$ cat config.mk
export PLATFORM = ihp-sg13g2
export DESIGN_NAME = tero_response_accumulator
export DESIGN_NICKNAME = d
export VERILOG_FILES = /design/src/rtl/tero_pkg.sv /design/src/rtl/sync_2ff.sv /design/src/rtl/tero_response_accumulator.sv
export SDC_FILE = /design/constraint.sdc
export NUM_CORES = 1
export LEC_CHECK = 0
export BUFFER_PORTS_ARGS = -buffer_cell sg13g2_buf_2
export CORE_ASPECT_RATIO = 0.75
export CORE_UTILIZATION = 40
export DETAILED_ROUTE_END_ITERATION = 16
export GPL_TIMING_DRIVEN = 0
export SYNTH_ARGS = -nofsm -noshare
export SYNTH_HDL_FRONTEND = slang
export SYNTH_SLANG_ARGS = --single-unit
$ cat constraint.sdc
create_clock -name clk -period 3.27 [get_ports clk]
set_input_delay 0.981 -clock clk [delete_from_list [all_inputs] [get_ports clk]]
set_output_delay 0.981 -clock clk [all_outputs]
set_load 0.005 [all_outputs]
$ cat src/rtl/tero_pkg.sv
// Shared types and width helpers for the TERO PUF response path.
package tero_pkg;

  typedef enum logic [1:0] {
    COLLECT = 2'd0,
    COMPARE = 2'd1,
    VALID   = 2'd2
  } state_t;

  localparam int DEF_CNT_BITS = 16;
  localparam int DEF_REP_BITS = 13;

  // Averaging over 2**(rep_bits-1) repetitions is a plain right shift.
  function automatic int avg_shift(input int rep_bits);
    return rep_bits - 1;
  endfunction

  // Wide enough to sum every window of a loop without overflow.
  function automatic int acc_bits(input int cnt_bits, input int rep_bits);
    return cnt_bits + rep_bits;
  endfunction

endpackage

$ cat src/rtl/sync_2ff.sv
// Two-flop synchroniser for signals crossing into clk; resets to zero.
module sync_2ff #(
  parameter int WIDTH = 1
) (
  input  logic             clk,
  input  logic             reset,
  input  logic [WIDTH-1:0] d,
  output logic [WIDTH-1:0] q
);

  logic [WIDTH-1:0] meta;

  always_ff @(posedge clk) begin
    if (reset) begin
      meta <= '0;
      q    <= '0;
    end else begin
      meta <= d;
      q    <= meta;
    end
  end

endmodule

$ cat src/rtl/tero_response_accumulator.sv
// Counts TERO oscillations per window, averages them per loop and compares
// loop pairs into PUF response bits.
//
//   state   | meaning
//   COLLECT | accepting windows and stores, response not valid
//   COMPARE | one loop pair compared per cycle, stores rejected
//   VALID   | response valid, still accepting windows and stores
module tero_response_accumulator
  import tero_pkg::*;
#(
  parameter int NUM_LOOPS        = 4,
  parameter int REPETITIONS_BITS = DEF_REP_BITS,
  parameter int CNT_BITS         = DEF_CNT_BITS,
  parameter int SEL_BITS         = $clog2(NUM_LOOPS-1) + 1
) (
  input  logic                   clk,
  input  logic                   reset,
  input  logic                   tero_osc,
  input  logic                   reset_puf,
  input  logic                   enable_puf,
  input  logic [SEL_BITS-1:0]    select_puf,
  input  logic                   store_response_puf,
  output logic                   next_enable,
  output logic [NUM_LOOPS/2-1:0] response,
  output logic                   response_valid,
  output logic                   overrun,
  input  logic [SEL_BITS-1:0]    rd_addr,
  output logic [CNT_BITS-1:0]    rd_data
);

  localparam int ACC_BITS = acc_bits(CNT_BITS, REPETITIONS_BITS);
  localparam int SHIFT    = avg_shift(REPETITIONS_BITS);
  localparam int PAIRS    = NUM_LOOPS / 2;
  localparam int K_BITS   = (PAIRS > 1) ? $clog2(PAIRS) : 1;

  logic                sync_q;
  logic                sync_q_d1;
  logic                osc_edge;
  logic                enable_d1;
  logic                win_close;
  logic                win_open;
  logic [CNT_BITS-1:0] win_cnt;
  logic [ACC_BITS-1:0] acc;
  logic [ACC_BITS-1:0] sum;
  logic [CNT_BITS-1:0] avg [NUM_LOOPS];
  state_t              state;
  logic [K_BITS-1:0]   k;
  logic                store_ok;
  logic                store_last;
  logic                cmp_bit;

  sync_2ff #(.WIDTH(1)) u_sync (
    .clk   (clk),
    .reset (reset),
    .d     (tero_osc),
    .q     (sync_q)
  );

  assign osc_edge   = sync_q & ~sync_q_d1;
  assign win_close  = enable_d1 & ~enable_puf;
  assign win_open   = enable_puf & ~enable_d1;
  // The last window of a loop closes in the same cycle as its store.
  assign sum        = acc + (win_close ? ACC_BITS'(win_cnt) : '0);
  assign store_ok   = store_response_puf && (state != COMPARE);
  assign store_last = store_ok && (select_puf == SEL_BITS'(NUM_LOOPS-1));

  always_ff @(posedge clk) begin
    if (reset) begin
      sync_q_d1 <= 1'b0;
      enable_d1 <= 1'b0;
    end else begin
      sync_q_d1 <= sync_q;
      enable_d1 <= enable_puf;
    end
  end

  always_ff @(posedge clk) begin
    if (reset || reset_puf || win_close) begin
      win_cnt <= '0;
    end else if (enable_puf && osc_edge && (win_cnt != '1)) begin
      win_cnt <= win_cnt + 1'b1;
    end
  end

  always_ff @(posedge clk) begin
    if (reset) begin
      acc <= '0;
    end else if (store_ok) begin
      acc <= '0;
    end else if (win_close) begin
      acc <= sum;
    end
  end

  // Out-of-range selects match no slot, so the average is simply dropped.
  always_ff @(posedge clk) begin
    if (reset) begin
      for (int i = 0; i < NUM_LOOPS; i++) avg[i] <= '0;
    end else if (store_ok) begin
      for (int i = 0; i < NUM_LOOPS; i++) begin
        if (select_puf == SEL_BITS'(i)) avg[i] <= sum[SHIFT +: CNT_BITS];
      end
    end
  end

  always_comb begin
    cmp_bit = 1'b0;
    for (int i = 0; i < PAIRS; i++) begin
      if (k == K_BITS'(i)) cmp_bit = (avg[2*i] > avg[2*i+1]);
    end
  end

  always_comb begin
    rd_data = '0;
    for (int i = 0; i < NUM_LOOPS; i++) begin
      if (rd_addr == SEL_BITS'(i)) rd_data = avg[i];
    end
  end

  always_ff @(posedge clk) begin
    if (reset) begin
      state          <= COLLECT;
      k              <= '0;
      response       <= '0;
      response_valid <= 1'b0;
      next_enable    <= 1'b1;
      overrun        <= 1'b0;
    end else begin
      case (state)
        COLLECT: begin
          if (store_last) begin
            state       <= COMPARE;
            k           <= '0;
            next_enable <= 1'b0;
          end
        end
        COMPARE: begin
          if (store_response_puf) overrun <= 1'b1;
          for (int i = 0; i < PAIRS; i++) begin
            if (k == K_BITS'(i)) response[i] <= cmp_bit;
          end
          if (k == K_BITS'(PAIRS-1)) begin
            state          <= VALID;
            response_valid <= 1'b1;
            next_enable    <= 1'b1;
          end else begin
            k <= k + 1'b1;
          end
        end
        VALID: begin
          if (store_last) begin
            state          <= COMPARE;
            k              <= '0;
            next_enable    <= 1'b0;
            response_valid <= 1'b0;
          end else if (win_open) begin
            state          <= COLLECT;
            response_valid <= 1'b0;
          end
        end
        default: state <= COLLECT;
      endcase
    end
  end

endmodule

==> Implementation_results.wiki, run 1 <==
{| class="wikitable"
! Metric !! Value
|-
| Power share of the sequential group || 0.481
|-
| Clock tree root buffer cell || sg13g2_buf_8
|-
| Endpoint type of the worst setup path || output pin
|-
| Total Metal3 wirelength after detailed routing || between 10 and 15 mm
|-
| Pins over their slew limit || 0
|-
| RSZ-0062 raised after global routing || false
|-
| Worst endpoint required time || approximately 2.3 ns
|-
| Highest metal used || Metal4
|-
| Kind of start point of the critical path || input pin
|-
| Worst-case clock skew || 0.00660 ns
|-
| Standby leakage power || roughly 1000 nW
|-
| Power density over the cells || between 200 and 300 nW/µm²
|-
| Result of the run || finished, violations left
|-
| Sw frac || 0.160
|-
| Chip height || approximately 190 µm
|-
| Tightest Pin Transition || around 0.43 ns
|-
| Post-layout utilization of the core || 0.508
|-
| Count of endpoints failing hold in the final timing report || 0
|-
| Post-Route WL || about 28 mm
|-
| Vias in the first global route || about 6.6k
|-
| Critical path class || input pin to output pin
|-
| Wire length of the first global-routing pass || ~43 mm
|-
| Ys Warns || 1
|-
| Proportion of layout cells with a drive suffix above 1 || 0.0912
|-
| Min Tclk post-route || roughly 3.2 ns
|-
| CTS tree || built
|-
| Slowest-stage cell, CP || sg13g2_buf_1
|-
| Detailed-routed wire length on Metal4 || roughly 410 µm
|-
| CTS sink cnt || 120
|-
| First drt pass iteration count || 5
|-
| Violated checks || max-fanout violations
|-
| Part of the Yosys area used for sequential elements || 0.452
|-
| Vias || between 6k and 7k
|-
| Fin Setup TNS || 0 ns
|-
| Standard-cell row count || 40
|-
| Most used flip-flop cell after synthesis || sg13g2_dfrbpq_1
|-
| Worst min-delay path startpoint || u_sync.meta$_SDFF_PP0_
|-
| Total global-route track usage || 0.0814
|-
| Internal || between 0.003 and 0.004 W
|-
| Portion of total power attributed to combinational logic || 0.030
|-
| Horiz. Die Dim || roughly 240 µm
|-
| Data arrival time of the critical path || around 2.2 ns
|-
| Register bit count reported by yosys || 120
|-
| VDD IR-drop max || 6.54 mV
|-
| Number of hold buffers added after CTS || 0
|-
| Most frequent cells in the layout || sg13g2_dfrbpq_1, sg13g2_tiehi, sg13g2_o21ai_1, sg13g2_nor2_1, sg13g2_buf_1
|-
| Post-route cell area || between 15000 and 20000 µm²
|-
| Initial DRC count || 330
|-
| Largest buffer count on any clock path || 3
|-
| Insertion delay of the later-clocked pin in the worst-skew pair || 0.37 ns
|-
| Slowest cell delay on critical path || roughly 0.29 ns
|-
| Cell-by-cell listing of the critical path || buf_1 -> buf_1 -> buf_2 -> mux4_1 -> nor2b_1 -> buf_2
|-
| Clock H-tree levels || 5
|-
| Number of antenna diodes || 0
|-
| Initial Util || 0.414
|-
| Classification of the worst-slack hold path || flop to flop
|-
| Quantity of I/O buffers inserted on ports || 29
|-
| Max Cap Viol || 0
|-
| Avg Vias per Cell || between 5 and 6
|-
| Top-level I/O count || 33
|-
| Library cells used by synthesis || 34
|-
| Tightest slew margin relative to the limit || 0.830
|-
| Final setup violation count || 0
|-
| Mean area per synthesized cell || about 16 µm²
|-
| Core region area || approximately 31000 µm²
|-
| Routed length per instance || ~26 µm
|-
| Post-detailed-route DRC marker count || 0
|-
| Largest net degree at the start of global routing || 17
|-
| Net count of the finished layout || between 1k and 1.5k
|-
| Tcrit/Tclk final || 0.967
|-
| Launching element of the worst setup path || rd_addr[0]
|-
| Smallest hold slack || between 0.2 and 0.3 ns
|-
| Tap cell instance count || 0
|-
| Syn Inst Count || between 800 and 900
|-
| Maximum fanout along the worst path || 8
|-
| TritonCTS buffer count || just under 50
|-
| Clock share of power || 0.489
|-
| RD Place Congestion || between 0.4 and 0.5
|-
| Antenna violations before repair || 0
|-
| DRT antenna net count || 0
|-
| Launch point of the worst reg-to-reg path || win_cnt[3]$_SDFFE_PP0P_
|-
| Post-Syn Area || approximately 13000 µm²
|-
| Post-placement cell area || 14400 µm²
|-
| Pins over their fanout limit || 1
|-
| Final Total Pwr || approximately 0.0042 W
|-
| Metal2 wire length || around 12 mm
|-
| Placed wire-length estimate || about 22 mm
|-
| Reported net switching power || between 0.0006 and 0.0007 W
|-
| Fmax || 316 MHz
|-
| Area Overhead vs Synth || 22.7%
|-
| Die area || approximately 47000 µm²
|-
| Remaining global-route overflow || 0
|-
| Clock-pin slew on the worst setup and hold paths || 0.02 ns
|}
-- cell usage after synthesis (2+ instances only) --
master	n	area, µm²
sg13g2_and2_1	9	81.6
sg13g2_xnor2_1	53	769
sg13g2_inv_1	34	185
sg13g2_buf_2	7	63.5
sg13g2_a221oi_1	2	29.0
sg13g2_a21o_1	2	25.4
sg13g2_a22oi_1	17	184
sg13g2_nor3_1	9	81.6
sg13g2_nand4_1	18	196
sg13g2_nor2b_1	42	381
sg13g2_o21ai_1	113	1030
sg13g2_or3_1	2	25.4
sg13g2_nand3_1	70	635
sg13g2_buf_1	53	385
sg13g2_and3_1	4	50.8
sg13g2_buf_8	5	118
sg13g2_a21oi_1	42	381
sg13g2_xor2_1	28	406
sg13g2_nand2_1	48	348
sg13g2_mux4_1	16	610
sg13g2_nor2_1	93	675
sg13g2_nor4_1	6	65.3
sg13g2_dfrbpq_1	120	5880
sg13g2_nor3_2	3	49.0
sg13g2_nand2b_1	26	236
-- state kept, by name (all words and copies together), names as in the netlist --
register	flops
sync_q_d1	1
acc	28
u_sync.meta	1
response	2
next_enable	1
overrun	1
k	1
enable_d1	1
response_valid	1
avg	64
state	2
win_cnt	16
u_sync.q	1
-- final timing paths --
| kind | end | cells past startpoint | slack, ns |
|---|---|---|---|
| max | rd_data[10] | 6 | 0.11 |
| min | u_sync.q$_SDFF_PP0_ | 1 | 0.26 |
| max reg2reg | avg[3][15]$_SDFFCE_PN0P_ | 13 | 0.88 |
| min reg2reg | u_sync.q$_SDFF_PP0_ | 1 | 0.26 |
-- power groups by stage --
| stage | Clock, W | Combinational, W | Sequential [W] |
|---|---|---|---|
| after global placement | 0 | 0.000114 | 0.00202 |
| after floorplan | 0 | 0.0000839 | 0.00202 |
| after global routing | 0.00213 | 0.000140 | 0.00201 |
| after CTS | 0.00205 | 0.000124 | 0.00201 |
| final | 0.00204 | 0.000126 | 0.00201 |
| after detailed placement | 0 | 0.000124 | 0.00202 |
-- metrics by stage --
step                      instances  setup WS, ns
after floorplan                 950         0.355
after global placement          979        0.0394
after detailed placement       1018       -0.0474
after CTS                      1075        0.0953
after global routing           1075        0.0221
final                          1075         0.108
-- layer usage --
metal / up-vias / global-route usage
Metal4: 0 / 0
Metal3: 88 / 0.161
Metal5: - / 0
Metal2: 2791 / 0.163
Metal1: 3304 / -
-- cell type report --
| cell class | count | area [µm²] |
|---|---|---|
| repair buffers | 68 | 548 |
| fillers | 1850 | 15500 |
| flip-flops and latches | 120 | 5880 |
| inverters | 34 | 185 |
| multi-input cells | 610 | 6360 |
| plain buffers | 66 | 581 |
| clock buffers | 49 | 1500 |
| tie cells | 120 | 871 |
| clock inverters | 8 | 43.5 |
-- kinds of logic (layout without fill, tap and decap cells) --
logic type / count (synthesis) / in the layout / synth area share
XOR/XNOR: 81 / 81 / 0.0904
other: 1 / 120 / 0.000558
AO/OA/AOI/OAI: 177 / 177 / 0.128
AND/OR/NAND/NOR: 335 / 335 / 0.222
flip-flops: 120 / 120 / 0.452
buffers and inverters: 100 / 225 / 0.0589
multiplexers: 17 / 17 / 0.0483
-- what timing repair did --
item	CTS	global route
setup endpoints to repair	5	0
gates resized for setup	1	0
setup buffers	0	0
-- critical path, delay by kind of cell --
| kind | cells | cell delay [ns] |
|---|---|---|
| buf+inv | 4 | 0.83 |
| simple gates | 1 | 0.08 |
| mux | 1 | 0.28 |
(Power assumes the default switching activity.)
==> run 2: changes to the inputs <==
- CTS_BUF_LIST: default -> sg13g2_buf_16
- SLEW_MARGIN: default -> 20
==> Implementation_results.wiki, run 2 (same netlist as run 1, synthesis figures left out) <==
{| class="wikitable"
! Metric !! Value
|-
| Result of the run || finished, violations left
|-
| Violated checks || max-fanout violations
|-
| Post-detailed-route DRC marker count || 0
|-
| Initial Util || 0.414
|-
| Chip height || ~190 µm
|-
| Pins over their slew limit || 0
|-
| Insertion delay of the later-clocked pin in the worst-skew pair || just under 0.3 ns
|-
| TritonCTS buffer count || 49
|-
| Vias || about 6.3k
|-
| Max Cap Viol || 0
|-
| Non-filler cells, final || between 1k and 1.5k
|-
| Count of endpoints failing hold in the final timing report || 0
|-
| First drt pass iteration count || 5
|-
| Worst endpoint required time || between 2 and 2.5 ns
|-
| Total global-route track usage || 0.0821
|-
| Detailed-routed wire length on Metal4 || ~560 µm
|-
| Maximum fanout along the worst path || 8
|-
| Standard-cell row count || 40
|-
| Placed wire-length estimate || roughly 22 mm
|-
| Min Tclk post-route || around 3.2 ns
|-
| Proportion of layout cells with a drive suffix above 1 || 0.0912
|-
| Slowest cell delay on critical path || around 0.3 ns
|-
| RSZ-0062 raised after global routing || false
|-
| Largest net degree at the start of global routing || 17
|-
| Worst min-delay path startpoint || u_sync.meta$_SDFF_PP0_
|-
| Launching element of the worst setup path || rd_addr[0]
|-
| Routed length per instance || ~26 µm
|-
| Largest buffer count on any clock path || 3
|-
| Tcrit/Tclk final || 0.973
|-
| Number of fill cells in the layout || between 1.5k and 2k
|-
| Net count of the finished layout || about 1.1k
|-
| Wire length of the first global-routing pass || between 40 and 50 mm
|-
| Top reg by flops || avg
|-
| Metal2 wire length || roughly 13 mm
|-
| Pins over their fanout limit || 1
|-
| Quantity of I/O buffers inserted on ports || 29
|-
| Total Metal3 wirelength after detailed routing || ~15 mm
|-
| VDD IR-drop max || around 3.5 mV
|-
| Area Overhead vs Synth || 28.3%
|-
| RD Place Congestion || ~0.5
|-
| Post-layout utilization of the core || 0.531
|-
| Top-level I/O count || 33
|-
| Tightest slew margin relative to the limit || 0.819
|-
| Slowest-stage cell, CP || sg13g2_buf_1
|-
| Cell-by-cell listing of the critical path || buf_1 -> buf_1 -> buf_2 -> mux4_1 -> nor2b_1 -> buf_2
|-
| Endpoint type of the worst setup path || output pin
|-
| Core region area || between 30000 and 40000 µm²
|-
| Remaining global-route overflow || 0
|-
| CTS tree || built
|-
| Horiz. Die Dim || ~240 µm
|-
| Largest register FFs || 64
|-
| Critical path class || input pin to output pin
|-
| Standby leakage power || approximately 1000 nW
|-
| Final setup violation count || 0
|-
| Tightest Pin Transition || ~0.45 ns
|-
| Cell count after placement || 1018
|-
| Fmax || between 300 and 400 MHz
|-
| Clock-pin slew on the worst setup and hold paths || 0.02 ns
|-
| Worst-case clock skew || 0.00675 ns
|-
| Most frequent cells in the layout || sg13g2_dfrbpq_1, sg13g2_tiehi, sg13g2_o21ai_1, sg13g2_nor2_1, sg13g2_buf_1
|-
| Avg Vias per Cell || 5.85
|-
| Data arrival time of the critical path || 2.20 ns
|-
| Clock tree root buffer cell || sg13g2_buf_16
|-
| Number of antenna diodes || 0
|-
| Vias in the first global route || roughly 6.6k
|-
| Classification of the worst-slack hold path || flop to flop
|-
| Die area || approximately 47000 µm²
|-
| DRT antenna net count || 0
|-
| Clock H-tree levels || 5
|-
| CTS sink cnt || 120
|-
| Initial DRC count || 340
|-
| Post-placement cell area || 14400 µm²
|-
| Sequential standard cell area || slightly below 6000 µm²
|-
| Launch point of the worst reg-to-reg path || enable_d1$_SDFF_PP0_
|-
| Antenna violations before repair || 0
|-
| Largest registers || avg: 64 flops, acc: 28 flops, win_cnt: 16 flops
|-
| Kind of start point of the critical path || input pin
|-
| Tap cell instance count || 0
|-
| Post-route cell area || roughly 17000 µm²
|-
| Power density over the cells || 301 nW/µm²
|-
| Post-Route WL || approximately 28 mm
|-
| Total area of multi-input combinational cells || around 6400 µm²
|}
run 2: stage by stage:
stage	power, W	setup TNS [ns]	hold WS, ns	worst slack, ns
2_1_floorplan	0.00210	0	0.246	0.355
3_3_place_gp	0.00214	0	0.248	0.0394
3_5_place_dp	0.00214	-0.253	0.251	-0.0474
4_1_cts	0.00503	0	0.261	0.0905
5_1_grt	0.00512	0	0.273	0.0177
6_report	0.00502	0	0.258	0.0881
run 2: worst max-delay path: cells and delay by family:
kind,cells,cell delay (ns)
and+or+nand+nor,1,0.08
muxes,1,0.28
buffers and inverters,4,0.86
run 2: report_power, final:
part,switching (W),total [W],internal (W)
clock,0.000709,0.00288,0.00217
combinational,0.0000784,0.000126,0.0000479
sequential,0.00000631,0.00201,0.00200
total,0.000794,0.00502,0.00422
run 2: routing by layer:
metal   track usage  share of wire  up-vias
Metal5            0         0.0017        -
Metal4            0          0.020        6
Metal3        0.162           0.53      121
Metal2        0.166           0.45     2853
Metal1            -              -     3306
run 2: worst paths after layout:
| check | end | slack [ns] | cells after the start |
|---|---|---|---|
| max | rd_data[13] | 0.09 | 6 |
| max reg2reg | avg[3][12]$_SDFFCE_PN0P_ | 0.80 | 12 |
| min reg2reg | u_sync.q$_SDFF_PP0_ | 0.26 | 1 |
| min | u_sync.q$_SDFF_PP0_ | 0.26 | 1 |
run 2: final cells by class:
class                   count  share of cell area
clock inverters             8             0.00261
flip-flops and latches    120               0.352
tie cells                 120              0.0522
plain buffers              66              0.0348
clock buffers              49               0.133
multi-input cells         610               0.381
inverters                  34              0.0111
repair buffers             68              0.0328
run 2: repair_timing:
action,in CTS,in global routing
hold buffers,0,0
setup buffers,0,0
endpoints found under the setup margin,5,0
resized for setup,1,0
==> run 3: changes to the inputs <==
- CELL_PAD_IN_SITES_DETAIL_PLACEMENT: default -> 0
- CELL_PAD_IN_SITES_GLOBAL_PLACEMENT: default -> 1
- PLACE_DENSITY_LB_ADDON: default -> 0.1
==> Implementation_results.wiki, run 3 (same netlist as run 1, synthesis figures left out) <==
{| class="wikitable"
! Metric !! Value
|-
| Detailed-routed wire length on Metal4 || around 210 µm
|-
| Core region area || ~31000 µm²
|-
| Max Cap Viol || 0
|-
| Total Metal3 wirelength after detailed routing || approximately 17 mm
|-
| Clock-pin slew on the worst setup and hold paths || 0.02 ns
|-
| Die area || between 40000 and 50000 µm²
|-
| Worst endpoint required time || 2.29 ns
|-
| First drt pass iteration count || 4
|-
| Result of the run || finished, violations left
|-
| Pins over their slew limit || 0
|-
| Pins over their fanout limit || 1
|-
| Wire length of the first global-routing pass || approximately 46 mm
|-
| Largest buffer count on any clock path || 3
|-
| Launching element of the worst setup path || rd_addr[0]
|-
| Vias || around 6k
|-
| Worst-case clock skew || 0.00507 ns
|-
| RSZ-0062 raised after global routing || false
|-
| Fmax || about 310 MHz
|-
| Power density over the cells || 301 nW/µm²
|-
| Post-layout utilization of the core || 0.532
|-
| Initial Util || 0.414
|-
| Kind of start point of the critical path || input pin
|-
| DRT antenna net count || 0
|-
| Largest net degree at the start of global routing || 17
|-
| Most frequent cells in the layout || sg13g2_dfrbpq_1, sg13g2_tiehi, sg13g2_o21ai_1, sg13g2_nor2_1, sg13g2_buf_1
|-
| TritonCTS buffer count || 49
|-
| Standby leakage power || roughly 1000 nW
|-
| Tap cell instance count || 0
|-
| Critical path class || input pin to output pin
|-
| Post-Route WL || between 20 and 30 mm
|-
| Number of antenna diodes || 0
|-
| VDD IR-drop max || a little over 4 mV
|-
| Cell count after placement || 1018
|-
| Chip height || approximately 190 µm
|-
| Metal2 wire length || approximately 13 mm
|-
| Initial DRC count || 262
|-
| Min Tclk post-route || between 3 and 4 ns
|-
| Net count of the finished layout || 1082
|-
| Violated checks || max-fanout violations
|-
| Tcrit/Tclk final || 0.976
|-
| Launch point of the worst reg-to-reg path || win_cnt[3]$_SDFFE_PP0P_
|-
| Data arrival time of the critical path || between 2 and 2.5 ns
|-
| Highest metal used || Metal5
|-
| Total global-route track usage || 0.0883
|-
| Fin Setup TNS || 0 ns
|-
| Classification of the worst-slack hold path || flop to flop
|-
| Quantity of I/O buffers inserted on ports || 29
|-
| Remaining global-route overflow || 0
|-
| Count of endpoints failing hold in the final timing report || 0
|-
| Clock tree root buffer cell || sg13g2_buf_16
|-
| CTS sink cnt || 120
|-
| Worst min-delay path startpoint || u_sync.meta$_SDFF_PP0_
|-
| Tightest slew margin relative to the limit || 0.851
|-
| Final setup violation count || 0
|-
| Top reg by flops || avg
|-
| Clock H-tree levels || 5
|-
| Top-level I/O count || 33
|-
| Routed length per instance || approximately 28 µm
|-
| Vias in the first global route || between 6k and 7k
|-
| Placed wire-length estimate || 23.3 mm
|-
| CTS tree || built
|-
| Antenna violations before repair || 0
|-
| Register-to-Register Setup Slack || between 0.8 and 0.9 ns
|-
| Avg Vias per Cell || approximately 5.7
|-
| Largest register FFs || 64
|-
| RD Place Congestion || around 0.5
|-
| Post-detailed-route DRC marker count || 0
|-
| Endpoint type of the worst setup path || output pin
|-
| Proportion of layout cells with a drive suffix above 1 || 0.0920
|-
| Area Overhead vs Synth || 28.5%
|-
| Horiz. Die Dim || 243 µm
|-
| Largest registers || avg: 64 flops, acc: 28 flops, win_cnt: 16 flops
|-
| Insertion delay of the later-clocked pin in the worst-skew pair || roughly 0.29 ns
|-
| Maximum fanout along the worst path || 8
|-
| Non-filler cells, final || between 1k and 1.5k
|-
| Tightest Pin Transition || around 0.37 ns
|-
| Standard-cell row count || 40
|}
-- run 3: power breakdown --
| part | internal [W] | switching (W) |
|---|---|---|
| clock | 0.00217 | 0.000720 |
| sequential | 0.00200 | 0.00000616 |
| combinational | 0.0000479 | 0.0000818 |
| total | 0.00422 | 0.000808 |
-- run 3: worst max-delay path, stage by stage --
cell	delay (ns)
sg13g2_buf_1	0.28
sg13g2_buf_1	0.25
sg13g2_buf_2	0.25
sg13g2_mux4_1	0.28
sg13g2_nor2b_1	0.08
sg13g2_buf_2	0.08
-- run 3: what timing repair did --
item                                    in CTS  in global routing
gates resized for setup                      1                  0
hold buffers                                 0                  0
pin swaps                                    0                  1
setup buffers                                0                  1
endpoints found under the setup margin       5                  3
cloned                                       0                  0
-- run 3: per-layer routing --
| layer | vias to the layer above | track usage |
|---|---|---|
| Metal5 | - | 0 |
| Metal4 | 8 | 0 |
| Metal1 | 3307 | - |
| Metal2 | 2762 | 0.169 |
| Metal3 | 42 | 0.181 |
-- run 3: final timing paths --
kind                                           endpoint  cells after the start
worst min register to register      u_sync.q$_SDFF_PP0_                      1
worst max-delay path                         rd_data[8]                      6
worst min-delay path                u_sync.q$_SDFF_PP0_                      1
worst max register to register  avg[2][2]$_SDFFCE_PN0P_                     13
-- run 3: area by class of cell --
class / instances / area [µm²]
Buffer: 66 / 581
Clock buffer: 49 / 2220
Clock inverter: 8 / 43.5
Fill cell: 1807 / 14700
Inverter: 34 / 185
Multi-Input combinational cell: 610 / 6360
Sequential cell: 120 / 5880
Tie cell: 120 / 871
Timing Repair Buffer: 69 / 572
-- run 3: stage by stage --
step                      total power (W)  hold WS (ns)  worst slack, ns  instance area (µm²)
after global routing              0.00514         0.260           0.0237                16700
after CTS                         0.00504         0.254           0.0733                16700
after global placement            0.00214         0.247          -0.0114                14100
final                             0.00503         0.254           0.0789                16700
after detailed placement          0.00215         0.249           -0.133                14400
after floorplan                   0.00210         0.246            0.355                13900
